<file path="src/rtl/hsid_x_obi_arb_if.sv">
// Bus bundle between the two pixel/library fetch requesters, the shared OBI
// read master and the arbiter sitting between them.
interface hsid_x_obi_arb_if #(
  parameter int WORD_WIDTH = 32
);
  logic                  a_req_i;
  logic [WORD_WIDTH-1:0] a_addr_i;
  logic                  a_gnt_o;
  logic                  a_rvalid_o;
  logic [WORD_WIDTH-1:0] a_rdata_o;

  logic                  b_req_i;
  logic [WORD_WIDTH-1:0] b_addr_i;
  logic                  b_gnt_o;
  logic                  b_rvalid_o;
  logic [WORD_WIDTH-1:0] b_rdata_o;

  logic                  m_req_o;
  logic [WORD_WIDTH-1:0] m_addr_o;
  logic                  m_gnt_i;
  logic                  m_rvalid_i;
  logic [WORD_WIDTH-1:0] m_rdata_i;

  logic                  busy_o;
  logic                  err_o;

  // Arbiter side.
  modport slave (
    input  a_req_i, a_addr_i, b_req_i, b_addr_i,
    input  m_gnt_i, m_rvalid_i, m_rdata_i,
    output a_gnt_o, a_rvalid_o, a_rdata_o,
    output b_gnt_o, b_rvalid_o, b_rdata_o,
    output m_req_o, m_addr_o, busy_o, err_o
  );

  // Environment side: requesters plus memory.
  modport master (
    output a_req_i, a_addr_i, b_req_i, b_addr_i,
    output m_gnt_i, m_rvalid_i, m_rdata_i,
    input  a_gnt_o, a_rvalid_o, a_rdata_o,
    input  b_gnt_o, b_rvalid_o, b_rdata_o,
    input  m_req_o, m_addr_o, busy_o, err_o
  );
endinterface

</file>
<file path="src/rtl/hsid_x_obi_arb.sv">
// Two-requester round-robin arbiter onto one OBI read master, with an in-order
// ID FIFO that routes each response back to the requester that issued it.
module hsid_x_obi_arb #(
  parameter int WORD_WIDTH      = 32,
  parameter int MAX_OUTSTANDING = 4
) (
  input  logic              clk,
  input  logic              rst,
  hsid_x_obi_arb_if.slave   bus
);
  localparam int CNT_W = $clog2(MAX_OUTSTANDING + 1);
  localparam int PTR_W = (MAX_OUTSTANDING > 1) ? $clog2(MAX_OUTSTANDING) : 1;

  logic [CNT_W-1:0]           cnt_reg, cnt_next;
  logic [PTR_W-1:0]           wr_ptr_reg, wr_ptr_next;
  logic [PTR_W-1:0]           rd_ptr_reg, rd_ptr_next;
  logic [MAX_OUTSTANDING-1:0] id_mem_reg, id_mem_next;
  logic                       rr_reg, rr_next;
  logic                       lock_reg, lock_next;
  logic                       owner_reg, owner_next;
  logic                       err_reg, err_next;

  logic                  full;
  logic                  sel_b;
  logic                  sel_req;
  logic [WORD_WIDTH-1:0] sel_addr;
  logic                  m_req;
  logic                  push;
  logic                  pop;
  logic                  head_b;

  assign full = (cnt_reg == CNT_W'(MAX_OUTSTANDING));

  // Owner choice: a pending (locked) request must keep its address stable on
  // the bus, so the lock overrides the round-robin pointer.
  always_comb begin
    sel_b = rr_reg;
    if (lock_reg) begin
      sel_b = owner_reg;
    end else if (bus.a_req_i && !bus.b_req_i) begin
      sel_b = 1'b0;
    end else if (bus.b_req_i && !bus.a_req_i) begin
      sel_b = 1'b1;
    end
  end

  assign sel_req  = sel_b ? bus.b_req_i  : bus.a_req_i;
  assign sel_addr = sel_b ? bus.b_addr_i : bus.a_addr_i;
  assign m_req    = sel_req && !full && !rst;
  assign push     = m_req && bus.m_gnt_i;
  assign pop      = bus.m_rvalid_i && (cnt_reg != '0) && !rst;
  assign head_b   = id_mem_reg[rd_ptr_reg];

  assign bus.m_req_o    = m_req;
  assign bus.m_addr_o   = sel_addr;
  assign bus.a_gnt_o    = push && !sel_b;
  assign bus.b_gnt_o    = push && sel_b;
  assign bus.a_rvalid_o = pop && !head_b;
  assign bus.b_rvalid_o = pop && head_b;
  assign bus.a_rdata_o  = bus.m_rdata_i;
  assign bus.b_rdata_o  = bus.m_rdata_i;
  assign bus.busy_o     = (cnt_reg != '0) || m_req;
  assign bus.err_o      = err_reg;

  // ID storage: each entry only loads when the write pointer lands on it.
  for (genvar gi = 0; gi < MAX_OUTSTANDING; gi++) begin : g_id
    assign id_mem_next[gi] = (push && (wr_ptr_reg == PTR_W'(gi))) ? sel_b : id_mem_reg[gi];
  end

  always_comb begin
    wr_ptr_next = wr_ptr_reg;
    rd_ptr_next = rd_ptr_reg;
    cnt_next    = cnt_reg;
    rr_next     = rr_reg;
    lock_next   = m_req && !bus.m_gnt_i;
    owner_next  = sel_b;
    err_next    = err_reg;

    if (push) begin
      wr_ptr_next = (wr_ptr_reg == PTR_W'(MAX_OUTSTANDING - 1)) ? '0 : wr_ptr_reg + PTR_W'(1);
      rr_next     = !sel_b;
    end
    if (pop) begin
      rd_ptr_next = (rd_ptr_reg == PTR_W'(MAX_OUTSTANDING - 1)) ? '0 : rd_ptr_reg + PTR_W'(1);
    end
    if (push && !pop) begin
      cnt_next = cnt_reg + CNT_W'(1);
    end else if (pop && !push) begin
      cnt_next = cnt_reg - CNT_W'(1);
    end
    // A response with nothing outstanding has no owner; drop it and flag.
    if (bus.m_rvalid_i && (cnt_reg == '0)) begin
      err_next = 1'b1;
    end
  end

  always_ff @(posedge clk) begin
    if (rst) begin
      cnt_reg    <= '0;
      wr_ptr_reg <= '0;
      rd_ptr_reg <= '0;
      id_mem_reg <= '0;
      rr_reg     <= 1'b0;
      lock_reg   <= 1'b0;
      owner_reg  <= 1'b0;
      err_reg    <= 1'b0;
    end else begin
      cnt_reg    <= cnt_next;
      wr_ptr_reg <= wr_ptr_next;
      rd_ptr_reg <= rd_ptr_next;
      id_mem_reg <= id_mem_next;
      rr_reg     <= rr_next;
      lock_reg   <= lock_next;
      owner_reg  <= owner_next;
      err_reg    <= err_next;
    end
  end
endmodule

</file>
<file path="src/flat_wrapper.sv">
// flat-port wrapper written by rule: the top's interface ports become plain ports
module hsid_x_obi_arb_flat 
#(
  parameter int WORD_WIDTH      = 32,
  parameter int MAX_OUTSTANDING = 4
)
  (clk, rst, bus_a_req_i, bus_a_addr_i, bus_b_req_i, bus_b_addr_i, bus_m_gnt_i, bus_m_rvalid_i, bus_m_rdata_i, bus_a_gnt_o, bus_a_rvalid_o, bus_a_rdata_o, bus_b_gnt_o, bus_b_rvalid_o, bus_b_rdata_o, bus_m_req_o, bus_m_addr_o, bus_busy_o, bus_err_o);
  hsid_x_obi_arb_if #(.WORD_WIDTH(WORD_WIDTH)) bus_i ();
  input  logic clk;
  input  logic rst;
  input wire logic [$bits(bus_i.a_req_i)-1:0] bus_a_req_i;
  input wire logic [$bits(bus_i.a_addr_i)-1:0] bus_a_addr_i;
  input wire logic [$bits(bus_i.b_req_i)-1:0] bus_b_req_i;
  input wire logic [$bits(bus_i.b_addr_i)-1:0] bus_b_addr_i;
  input wire logic [$bits(bus_i.m_gnt_i)-1:0] bus_m_gnt_i;
  input wire logic [$bits(bus_i.m_rvalid_i)-1:0] bus_m_rvalid_i;
  input wire logic [$bits(bus_i.m_rdata_i)-1:0] bus_m_rdata_i;
  output wire logic [$bits(bus_i.a_gnt_o)-1:0] bus_a_gnt_o;
  output wire logic [$bits(bus_i.a_rvalid_o)-1:0] bus_a_rvalid_o;
  output wire logic [$bits(bus_i.a_rdata_o)-1:0] bus_a_rdata_o;
  output wire logic [$bits(bus_i.b_gnt_o)-1:0] bus_b_gnt_o;
  output wire logic [$bits(bus_i.b_rvalid_o)-1:0] bus_b_rvalid_o;
  output wire logic [$bits(bus_i.b_rdata_o)-1:0] bus_b_rdata_o;
  output wire logic [$bits(bus_i.m_req_o)-1:0] bus_m_req_o;
  output wire logic [$bits(bus_i.m_addr_o)-1:0] bus_m_addr_o;
  output wire logic [$bits(bus_i.busy_o)-1:0] bus_busy_o;
  output wire logic [$bits(bus_i.err_o)-1:0] bus_err_o;
  assign bus_i.a_req_i = bus_a_req_i;
  assign bus_i.a_addr_i = bus_a_addr_i;
  assign bus_i.b_req_i = bus_b_req_i;
  assign bus_i.b_addr_i = bus_b_addr_i;
  assign bus_i.m_gnt_i = bus_m_gnt_i;
  assign bus_i.m_rvalid_i = bus_m_rvalid_i;
  assign bus_i.m_rdata_i = bus_m_rdata_i;
  assign bus_a_gnt_o = bus_i.a_gnt_o;
  assign bus_a_rvalid_o = bus_i.a_rvalid_o;
  assign bus_a_rdata_o = bus_i.a_rdata_o;
  assign bus_b_gnt_o = bus_i.b_gnt_o;
  assign bus_b_rvalid_o = bus_i.b_rvalid_o;
  assign bus_b_rdata_o = bus_i.b_rdata_o;
  assign bus_m_req_o = bus_i.m_req_o;
  assign bus_m_addr_o = bus_i.m_addr_o;
  assign bus_busy_o = bus_i.busy_o;
  assign bus_err_o = bus_i.err_o;
  hsid_x_obi_arb #(.WORD_WIDTH(WORD_WIDTH), .MAX_OUTSTANDING(MAX_OUTSTANDING)) u_core (.clk(clk), .rst(rst), .bus(bus_i));
endmodule
</file>
<file path="config.mk">
export PLATFORM = ihp-sg13g2
export DESIGN_NAME = hsid_x_obi_arb_flat
export DESIGN_NICKNAME = d
export VERILOG_FILES = /design/src/rtl/hsid_x_obi_arb_if.sv /design/src/rtl/hsid_x_obi_arb.sv /design/src/flat_wrapper.sv
export SDC_FILE = /design/constraint.sdc
export NUM_CORES = 1
export LEC_CHECK = 0
export BUFFER_PORTS_ARGS = -buffer_cell sg13g2_buf_2
export CAP_MARGIN = 40
export CORE_MARGIN = 22
export CORE_UTILIZATION = 38
export CTS_CLUSTER_SIZE = 4
export DETAILED_ROUTE_END_ITERATION = 8
export GPL_ROUTABILITY_DRIVEN = 0
export GPL_TIMING_DRIVEN = 0
export PLACE_DENSITY = 0.95
export SYNTH_ARGS = -nofsm -noshare
export SYNTH_HDL_FRONTEND = slang
export SYNTH_SLANG_ARGS = --single-unit
</file>
<file path="constraint.sdc">
create_clock -name clk -period 1.5 [get_ports clk]
set_input_delay 0.075 -clock clk [delete_from_list [all_inputs] [get_ports clk]]
set_output_delay 0.075 -clock clk [all_outputs]
set_load 0.005 [all_outputs]
</file>
; Word level (Yosys, flattened, before mapping)
; Cells that the tools add are included.
[op_classes]
n_reduce_logical = 33
muxes = 11
n_lt_le_gt_ge = 1
add_sub_neg = 4
n_eq_ne = 5
[op_table]
columns = operator, count
row1 = 32-bit 2-to-1 mux, 1
row2 = 1-bit logical AND, 19
row3 = 1-bit zero test, 9
row4 = "2-bit equality test, second input constant", 3
row5 = 3-bit 2-to-1 mux, 2
row6 = 1-bit 2-to-1 mux, 5
row7 = "2-bit by 1-bit adder with 2-bit output, second input constant", 2
row8 = 2-bit 2-to-1 mux, 2
row9 = "3-bit by 1-bit adder with 3-bit output, second input constant", 1
row10 = "3-bit equality test, second input constant", 1
row11 = 3-bit zero test, 1
row12 = "2-bit by 3-bit < comparator with 1-bit output, second input constant", 1
row13 = 3-bit nonzero test, 1
row14 = "3-bit by 1-bit subtractor with 3-bit output, second input constant", 1
row15 = 1-bit binary-select mux with 2-bit select, 1
row16 = "2-bit by 1-bit equality test with 1-bit output, second input constant", 1
row17 = 2-bit zero test, 1
row18 = 2-bit nonzero test, 1
row19 = 1-bit logical OR, 1
[word_totals]
input_bits = 102
elab_cells = 65
register_bits = 15

; Logic depth before layout (Yosys ltp)
; Gate-level depths: netlist (run 1).
[depth]
word_depth = 13
mapped_depth = 7
mapped_depth_nobuf = 5

; Worst setup path after synthesis (run 1)
; No wires, ideal clock.
[synth_path]
path_kind = reg2reg
from = reg u_core.lock_reg
to = reg u_core.id_mem_reg[3]
stages_incl_launch_ff = 6
required_ps = 1382
setup_slack_ps = 516
t_arrival_ps = 866
cell_sequence = dfrbpq_1 > nand2_1 > a21oi_1 > nor3_2 > nand3_1 > mux2_1
[synth_between]
elab_chain_len = 6
[synth_lines]
columns = element, line_no
row1 = from (decl), hsid_x_obi_arb.sv:19  ; logic lock_reg, lock_next;
row2 = from (signal assigned), hsid_x_obi_arb.sv:113  ; lock_reg <= lock_next;
row3 = 1-bit 2-to-1 mux (*), hsid_x_obi_arb.sv:38  ; if (lock_reg) begin
row4 = 1-bit 2-to-1 mux, hsid_x_obi_arb.sv:47  ; assign sel_req = sel_b ? bus.b_req_i : bus.a_req_i;
row5 = 1-bit logical AND (2 in a row), hsid_x_obi_arb.sv:49  ; assign m_req = sel_req && !full && !rst;
row6 = 1-bit logical AND, hsid_x_obi_arb.sv:50  ; assign push = m_req && bus.m_gnt_i;
row7 = 1-bit logical AND, hsid_x_obi_arb.sv:67  ; assign id_mem_next[gi] = (push && (wr_ptr_reg == PTR_W'(gi))) ? sel_b : id_mem_reg[gi];
row8 = to (signal assigned), hsid_x_obi_arb.sv:111  ; id_mem_reg <= id_mem_next;
row9 = to (decl), hsid_x_obi_arb.sv:17  ; logic [MAX_OUTSTANDING-1:0] id_mem_reg, id_mem_next;
; Every way passes the cells marked *; elsewhere a longest branch is shown, timed or not.
; A chain may end at the register's enable or synchronous reset.

; Final worst setup path (run 1)
[layout_path]
from = reg u_core.lock_reg
to = out bus_m_addr_o[5]
[layout_between]
elab_chain_len = 2
[layout_lines]
columns = element, line_no
row1 = 1-bit 2-to-1 mux, hsid_x_obi_arb.sv:38
row2 = 32-bit 2-to-1 mux, hsid_x_obi_arb.sv:48  ; assign sel_addr = sel_b ? bus.b_addr_i : bus.a_addr_i;
row3 = to (decl), flat_wrapper.sv:25  ; output wire logic [$bits(bus_i.m_addr_o)-1:0] bus_m_addr_o;
; Every way passes these cells.

==> results of run 1 <==
-- final timing paths --
check                               to  cells past startpoint              from  slack (ps)
setup reg to reg  u_core.id_mem_reg[3]                      5   u_core.lock_reg         270
setup / recovery       bus_m_addr_o[5]                      8   u_core.lock_reg          90
hold reg to reg       u_core.bus.err_o                      2  u_core.bus.err_o         290
hold / removal         u_core.lock_reg                      2       bus_m_gnt_i          50
-- power by group through the flow --
stage          sequential [W]  clock, W  combinational, W
2_1_floorplan        0.000575         0          0.000187
3_3_place_gp         0.000577         0          0.000400
3_5_place_dp         0.000577         0          0.000418
5_1_grt              0.000573  0.000235          0.000453
6_report             0.000572  0.000215          0.000423
4_1_cts              0.000572  0.000219          0.000421
-- area by class of cell --
type | instances | area (um2) | share of cell area
plain buffers | 69 | 504 | 0.116
clock buffers | 5 | 72.6 | 0.0167
clock inverters | 1 | 5.44 | 0.00125
inverters | 8 | 45.4 | 0.0104
multi-input cells | 98 | 1270 | 0.292
flip-flops and latches | 15 | 735 | 0.169
tie cells | 15 | 109 | 0.0250
repair buffers | 178 | 1610 | 0.370
-- cells by family after synthesis --
family                 share of synthesized area
buffers and inverters                      0.214
AND/OR/NAND/NOR                            0.146
multiplexers                               0.263
flip-flops                                 0.287
AO/OA/AOI/OAI                             0.0531
XOR/XNOR                                  0.0340
other                                    0.00283
-- timing repair --
action / 4_1_cts / 5_1_grt
hold endpoints to repair: 0 / 0
hold buffers: 0 / 0
resized for setup: 2 / 1
setup buffers: 0 / 1
pin swaps: 0 / 1
endpoints found under the setup margin: 4 / 3
-- through the flow --
step / TNS, ps / util / area [um2] / setup WS (ps)
6_report: 0 / 0.673 / 4360 / 90.5
5_1_grt: -101 / 0.673 / 4360 / -18.7
4_1_cts: 0 / 0.671 / 4340 / 31.8
3_5_place_dp: 0 / 0.658 / 4260 / 87.3
3_3_place_gp: 0 / 0.652 / 4230 / 345
2_1_floorplan: 0 / - / 2670 / 516
-- worst reg2reg max path: stages (launching register included) --
cell,delay [ps]
dfrbpq_1,190
nand2_1,60
a21oi_1,190
nor3_2,320
nand3_1,200
mux2_1,170
-- synthesized netlist by cell type (all sizes together) --
cell type	n	share of area
nand3	4	0.014
a221oi	1	0.0057
tiehi	1	0.0028
nand2	6	0.017
nand3b	1	0.0050
and2	5	0.018
mux2	35	0.25
or4	1	0.0057
inv	8	0.018
xor2	2	0.011
nor2b	5	0.018
nor4	2	0.0085
a21oi	5	0.018
a21o	1	0.0050
mux4	1	0.015
nand2b	4	0.014
or2	1	0.0035
nor2	8	0.023
dfrbpq	15	0.29
o21ai	7	0.025
nor3	5	0.021
buf	69	0.20
xnor2	4	0.023
-- layer usage --
| layer | share of wire | track usage | vias to the layer above | wire (um) |
|---|---|---|---|---|
| Metal1 | - | - | 966 | - |
| Metal2 | 0.53 | 0.230 | 855 | 6030 |
| Metal3 | 0.46 | 0.146 | 36 | 5280 |
| Metal4 | 0.015 | 0 | 0 | 172 |
| Metal5 | 0 | 0 | - | 0 |
==> impl_metrics.toml, run 1 <==
[status]
run_status = "completed"

[power]
peakVddDrop_mv = 6.23
seqPwrFrac = 0.473
comb_power_share = 0.350
power_w = 0.00121
internal-power_w = 0.000940
leakagePower_nw = 166
clkPwrFrac = 0.178
switching_share = 0.223
power.switching_w = 0.000270
powerDensity_mw_per_mm2 = 278

[floorplanning]
rows = 21
start_util = 0.396
taps = 0
die_y_um = 126
core_area_mm2 = 0.00648
die_area_mm2 = 0.0159
die_w_um = 126
num_io_pins = 205

[worst_setup_path]
worst_path_most_repeated_cell = "buf_1"
critical_path_class = "register to primary output"
startpoint_type = "register"
endpoint_kind = "primary output"
path_buf_inv = 5
crit_required_ps = 1420
crit_chain = "inv_1 -> o21ai_1 -> o21ai_1 -> buf_1 -> buf_1 -> buf_1 -> mux2_1 -> buf_2"
crit_fanout = 8
slowest_delay_ps = 230
cp_top_family = "buffers and inverters"
critPathSlowestCell = "buf_1"
crit_arrival_ps = 1330

[synth]
yosysWarnings = 1
ys_seq_area_frac = 0.287
ys_types = 26
ys_seq_elements = 15
syn_area_mm2 = 0.00256
avgSynthCellArea_um2 = 13.4
syn_inst = 191

[timing]
max_slew_margin = 0.867
final_hold_viol_count = 0
slew_violations = 0
fmax_ghz = 0.709
finalSetupViolCount = 0
worst_slew_pin_slew_ps = 334
period_minus_slack_ps = 1410
drv_fanout = 0
period_share = 0.940
timing.hold.ws_ps = 48.2
skew_ps = 3.85

[clock_tree]
clock-sinks = 15
tritoncts = "built"
clk_pin_slew_ps = 30
insertion_delay_ps = 180
cts-htree-levels = 2
numCtsBuffers = 5
cts_root_buffer = "buf_4"
cts.path.max_buffers = 2

[finish]
fin_nets = 492
antenna_cells = 0
fillCellCount = 334
fin_cells = 389
drive_gt1_frac = 0.470
final_cell_mix = "buf_2, buf_1, mux2_1, dfrbpq_1, tiehi"
area_growth_pct = 69.9
layout_commonest_cell = "buf_2"
largest_register_ffs = 4

[place]
dp_hpwl_um = 10600
placed_cells = 382
portBuffers = 172

[drt]
drt_iter0_drc = 98
drt-pass1-iter-count = 4
drt-wirelength-per-cell_um = 29.5
vias = 1857
routed_wl_um = 11500
detail-route-antenna-nets = 0
viasPerCell = 4.77
drc_errors = 0

[global_routing]
overflow = 0
grt_max_degree = 9
grt_antenna_before_repair = 0
first_global_vias = 1771
grt_pass1_wl_um = 15500
track_usage = 0.0913

[run]
max_cap_violations = 0

[hold_path]
hold_path_class = "primary input to register"
No activity file was read; power rests on OpenSTA's default activity.
==> inputs of run 2 (changes only) <==
--- a/config.mk
+++ b/config.mk
@@ -14,6 +14,7 @@
 export GPL_ROUTABILITY_DRIVEN = 0
 export GPL_TIMING_DRIVEN = 0
 export PLACE_DENSITY = 0.95
+export REMOVE_ABC_BUFFERS = 1
 export SYNTH_ARGS = -nofsm -noshare
 export SYNTH_HDL_FRONTEND = slang
 export SYNTH_SLANG_ARGS = --single-unit
==> run 2 against run 1 <==
Net effect:
- sequential cell count is the same
- via count is 16% lower
- clock skew about the same
- non-clock buffer count is 124 lower
- total power down 8.1%
- setup slack better by 27 ps
- die area stayed put
- first-iteration DRC count rose by 19%
- count of clock-buffer cells in the layout did not move
- critical path depth is the same
- clock power about the same
- combinational power shrank 24%
- critical endpoint is now bus_m_addr_o[0]
- highest routed layer is now Metal5
==> impl_metrics.toml, run 2 (same netlist as run 1, synthesis figures left out) <==
[timing]
finalSetupViolCount = 0
max_slew_margin = 0.861
final_hold_viol_count = 0
period_share = 0.922
drv_fanout = 0
slew_violations = 0
worst_slew_pin_slew_ps = 350
timing.hold.ws_ps = 53.2
finalSetupTns_ps = 0
grt_setup_unrepaired = "no"
skew_ps = 3.42
fmax_ghz = 0.723
period_minus_slack_ps = 1380

[drt]
routed_wl_um = 9960
viasPerCell = 5.87
drt-wirelength-per-cell_um = 37.6
drc_errors = 0
drt_iter0_drc = 117
drt-pass1-iter-count = 4
detail-route-antenna-nets = 0
vias = 1555

[floorplanning]
taps = 0
die_w_um = 126
rows = 21
core_area_mm2 = 0.00648
die_y_um = 126
num_io_pins = 205
die_area_mm2 = 0.0159
start_util = 0.396

[finish]
antenna_cells = 0
area_growth_pct = 31.2
fin_nets = 368
layout_commonest_cell = "buf_2"
multi_input_area_mm2 = 0.00127
final_cell_mix = "buf_2, mux2_1, dfrbpq_1, tiehi, buf_1"
seq_area_um2 = 735
largest_register_ffs = 4
drive_gt1_frac = 0.457
fillCellCount = 364

[worst_setup_path]
r2r_slack_ps = 330
startpoint_type = "register"
reg2reg_depth = 5
crit_required_ps = 1420
r2r_end = "u_core.id_mem_reg[3]"
critical_path_class = "register to primary output"
reg2reg_from = "u_core.lock_reg"
crit_arrival_ps = 1310
endpoint_kind = "primary output"
crit_fanout = 8

[hold_path]
hold_end = "u_core.lock_reg"
holdCritStartpoint = "bus_m_gnt_i"
hold_path_class = "primary input to register"
whs_path_depth = 2

[power]
leakagePower_nw = 219
peakVddDrop_mv = 3.31
power_w = 0.00111
powerDensity_mw_per_mm2 = 331

[status]
run_status = "completed"

[global_routing]
first_global_vias = 1591
overflow = 0
grt_max_degree = 9
grt_antenna_before_repair = 0
grt_pass1_wl_um = 12900
track_usage = 0.0799

[clock_tree]
cts_root_buffer = "buf_4"
cts.path.max_buffers = 2
clock-sinks = 15
ctsHoldBuffers = 0
cts-htree-levels = 2
insertion_delay_ps = 180
clk_pin_slew_ps = 30
numCtsBuffers = 5
tritoncts = "built"

[place]
dp_hpwl_um = 8530
portBuffers = 108

[run]
max_cap_violations = 0
-- run 2: changes by cell type in the layout (fill, tap and decap cells not counted), sizes merged --
cell	previous run	this run
buf	252	128
-- run 2: timing repair --
action	CTS	global route
resized for setup	6	4
pin swaps	0	1
setup buffers	0	7
endpoints found under the setup margin	16	16
gates cloned	0	0
-- run 2: layout make-up --
class                   instances  share of cell area
inverters                       8              0.0135
clock inverters                 1             0.00162
tie cells                      15              0.0324
clock buffers                   5              0.0216
repair buffers                123               0.334
flip-flops and latches         15               0.218
multi-input cells              98               0.378
-- run 2: worst max-delay path by stage --
stage | from | end | slack [ps] | cells past startpoint
3_3_place_gp | u_core.lock_reg | bus_m_addr_o[8] | -990 | 5
3_5_place_dp | u_core.lock_reg | bus_m_addr_o[0] | -7 | 8
6_report | u_core.lock_reg | bus_m_addr_o[0] | 120 | 8
5_1_grt | u_core.lock_reg | bus_m_addr_o[26] | 20 | 8
2_1_floorplan | u_core.lock_reg | u_core.id_mem_reg[2] | -570 | 5
4_1_cts | u_core.lock_reg | bus_m_addr_o[8] | -0.6 | 8
-- run 2: power breakdown --
group	switching (W)	internal, W
Combinational	0.000128	0.000195
Sequential	0.00000971	0.000563
Clock	0.0000922	0.000124
Total	0.000230	0.000882
-- run 2: critical path, cell delays in order, from the launching register on --
cell and delay (ps):
dfrbpq_1 190, inv_1 40, o21ai_1 50, o21ai_1 150, buf_4 150, buf_2 150
buf_8 120, mux2_1 180, buf_2 90
-- run 2: per-layer routing --
metal	wire length, um	up-vias	GRT usage
Metal2	3100	690	0.115
Metal3	5640	73	0.160
Metal5	1020	-	0.0327
Metal1	-	717	-
Metal4	206	75	0
-- run 2: per-stage QoR --
step / std cells / setup WS, ps / utilization / cell area [um2]
floorplan: 136 / -569 / - / 2160
global placement: 244 / -992 / 0.485 / 3140
detailed placement: 252 / -6.87 / 0.494 / 3200
CTS: 258 / -0.611 / 0.508 / 3290
global route: 265 / 16.0 / 0.519 / 3360
finish: 265 / 117 / 0.519 / 3360
==> inputs of run 3 (changes only) <==
--- a/config.mk
+++ b/config.mk
@@ -5,15 +5,15 @@
 export SDC_FILE = /design/constraint.sdc
 export NUM_CORES = 1
 export LEC_CHECK = 0
-export BUFFER_PORTS_ARGS = -buffer_cell sg13g2_buf_2
 export CAP_MARGIN = 40
 export CORE_MARGIN = 22
-export CORE_UTILIZATION = 38
+export CORE_UTILIZATION = 60
 export CTS_CLUSTER_SIZE = 4
 export DETAILED_ROUTE_END_ITERATION = 8
+export DONT_BUFFER_PORTS = 1
 export GPL_ROUTABILITY_DRIVEN = 0
 export GPL_TIMING_DRIVEN = 0
-export PLACE_DENSITY = 0.95
+export PLACE_DENSITY = 0.87
 export REMOVE_ABC_BUFFERS = 1
 export SYNTH_ARGS = -nofsm -noshare
 export SYNTH_HDL_FRONTEND = slang
==> run 3 against run 2 <==
Net effect:
- routed wire length decreased by 12%
- worst hold slack got worse by 46 ps
- first-iteration DRC count decreased by 11%
==> impl_metrics.toml, run 3 (same netlist as run 1, synthesis figures left out) <==
[finish]
fin_nets = 258
seq_area_um2 = 735
antenna_cells = 0
multi_input_area_mm2 = 0.00127
area_growth_pct = -8.21
largest_register_ffs = 4
final_core_util = 0.561
drive_gt1_frac = 0.0645
final_cell_mix = "mux2_1, dfrbpq_1, tiehi, inv_1, nor2_1"
layout_commonest_cell = "mux2_1"
fillCellCount = 222

[floorplanning]
die_y_um = 109
die_area_mm2 = 0.0120
num_io_pins = 205
start_util = 0.611
rows = 17
die_w_um = 109
core_area_mm2 = 0.00419
taps = 0

[timing]
finalWorstSetupSlack_ps = 128
finalSetupViolCount = 0
slew_violations = 0
period_minus_slack_ps = 1370
skew_ps = 7.17
worst_slew_pin_slew_ps = 352
timing.hold.ws_ps = 7.45
final_hold_viol_count = 0
grt_setup_unrepaired = "no"
period_share = 0.915
fmax_ghz = 0.729
drv_fanout = 0
max_slew_margin = 0.860

[hold_path]
hold_path_class = "primary input to register"
holdCritStartpoint = "rst"
hold_end = "u_core.cnt_reg[1]"
whs_path_depth = 2

[worst_setup_path]
endpoint_kind = "primary output"
reg2reg_depth = 5
crit_arrival_ps = 1300
cp_top_family = "buffers and inverters"
reg2reg_from = "u_core.lock_reg"
r2r_slack_ps = 300
critical_path_class = "register to primary output"
crit_fanout = 8
startpoint_type = "register"
critPathSlowestCell = "mux2_1"
crit_chain = "inv_1 -> o21ai_1 -> o21ai_1 -> buf_2 -> buf_1 -> buf_2 -> buf_4 -> mux2_1"
path_buf_inv = 5
crit_required_ps = 1420
slowest_delay_ps = 200
r2r_end = "u_core.id_mem_reg[3]"

[drt]
drc_errors = 0
metal2Wirelength_um = 2880
vias = 1182
route.metal3.wl_um = 4610
detail-route-antenna-nets = 0
drt-pass1-iter-count = 4
viasPerCell = 7.63
drt_iter0_drc = 104
drt-wirelength-per-cell_um = 56.4
top_layer = "Metal5"
route.metal4.wl_um = 141
routed_wl_um = 8740

[clock_tree]
clock-sinks = 15
clk_pin_slew_ps = 50
tritoncts = "built"
insertion_delay_ps = 190
cts.path.max_buffers = 2
cts_root_buffer = "buf_2"
numCtsBuffers = 5
cts-htree-levels = 2

[power]
seqPwrFrac = 0.619
leakagePower_nw = 128
internal-power_w = 0.000730
powerDensity_mw_per_mm2 = 392
clkPwrFrac = 0.173
power.switching_w = 0.000193
peakVddDrop_mv = 4.46
switching_share = 0.209
comb_power_share = 0.208

[run]
max_cap_violations = 0

[global_routing]
track_usage = 0.0951
overflow = 0
grt_max_degree = 9
first_global_vias = 1122
grt_pass1_wl_um = 11100
grt_antenna_before_repair = 0

[place]
portBuffers = 0
dp_hpwl_um = 7740
place_ws_ps = -14.0

[status]
run_status = "completed"
==> run 3: timing repair <==
action	4_1_cts	5_1_grt
resized for setup	3	1
endpoints found under the hold margin	8	2
hold buffers	2	2
setup buffers	1	1
endpoints found under the setup margin	8	8
pin swaps	0	1
==> run 3: through the flow <==
| stage | cells | cell area [um2] | power, W | TNS [ps] |
|---|---|---|---|---|
| 3_3_place_gp | 136 | 2160 | 0.000768 | -27740 |
| 3_5_place_dp | 143 | 2210 | 0.000758 | -32.9 |
| 2_1_floorplan | 136 | 2160 | 0.000737 | -20200 |
| 5_1_grt | 155 | 2350 | 0.000958 | 0 |
| 6_report | 155 | 2350 | 0.000923 | 0 |
| 4_1_cts | 152 | 2310 | 0.000919 | 0 |
==> run 3: worst reg2reg max path, stage by stage (launching register included) <==
cell      delay, ps
dfrbpq_1        190
nand2_1          50
a21oi_1         180
nor3_2          320
nand3_1         180
mux2_1          160
==> run 3: worst max-delay path by stage <==
stage | from | to | slack [ps] | cells after the start
after floorplan | u_core.lock_reg | u_core.id_mem_reg[2] | -570 | 5
after global placement | u_core.lock_reg | u_core.id_mem_reg[2] | -740 | 5
after detailed placement | u_core.lock_reg | bus_m_addr_o[20] | -10 | 8
after CTS | u_core.lock_reg | bus_m_addr_o[20] | 30 | 8
after global routing | u_core.lock_reg | bus_m_addr_o[20] | 30 | 8
final | u_core.lock_reg | bus_m_addr_o[29] | 130 | 8
==> run 3: power by group through the flow <==
stage	Combinational (W)	Sequential [W]	Clock, W
2_1_floorplan	0.000162	0.000575	0
3_3_place_gp	0.000191	0.000578	0
3_5_place_dp	0.000179	0.000579	0
4_1_cts	0.000187	0.000571	0.000161
5_1_grt	0.000207	0.000571	0.000180
6_report	0.000192	0.000571	0.000160
==> run 3: cell type report <==
cell class	count	share of cell area
Timing Repair Buffer	13	0.0601
Clock inverter	1	0.00231
Tie cell	15	0.0463
Clock buffer	5	0.0193
Inverter	8	0.0193
Multi-Input combinational cell	98	0.540
Sequential cell	15	0.312
==> run 3: per-layer routing <==
layer | global-route usage | vias up
Metal5 | 0.0457 | -
Metal4 | 0 | 40
Metal3 | 0.179 | 68
Metal2 | 0.143 | 577
Metal1 | - | 497
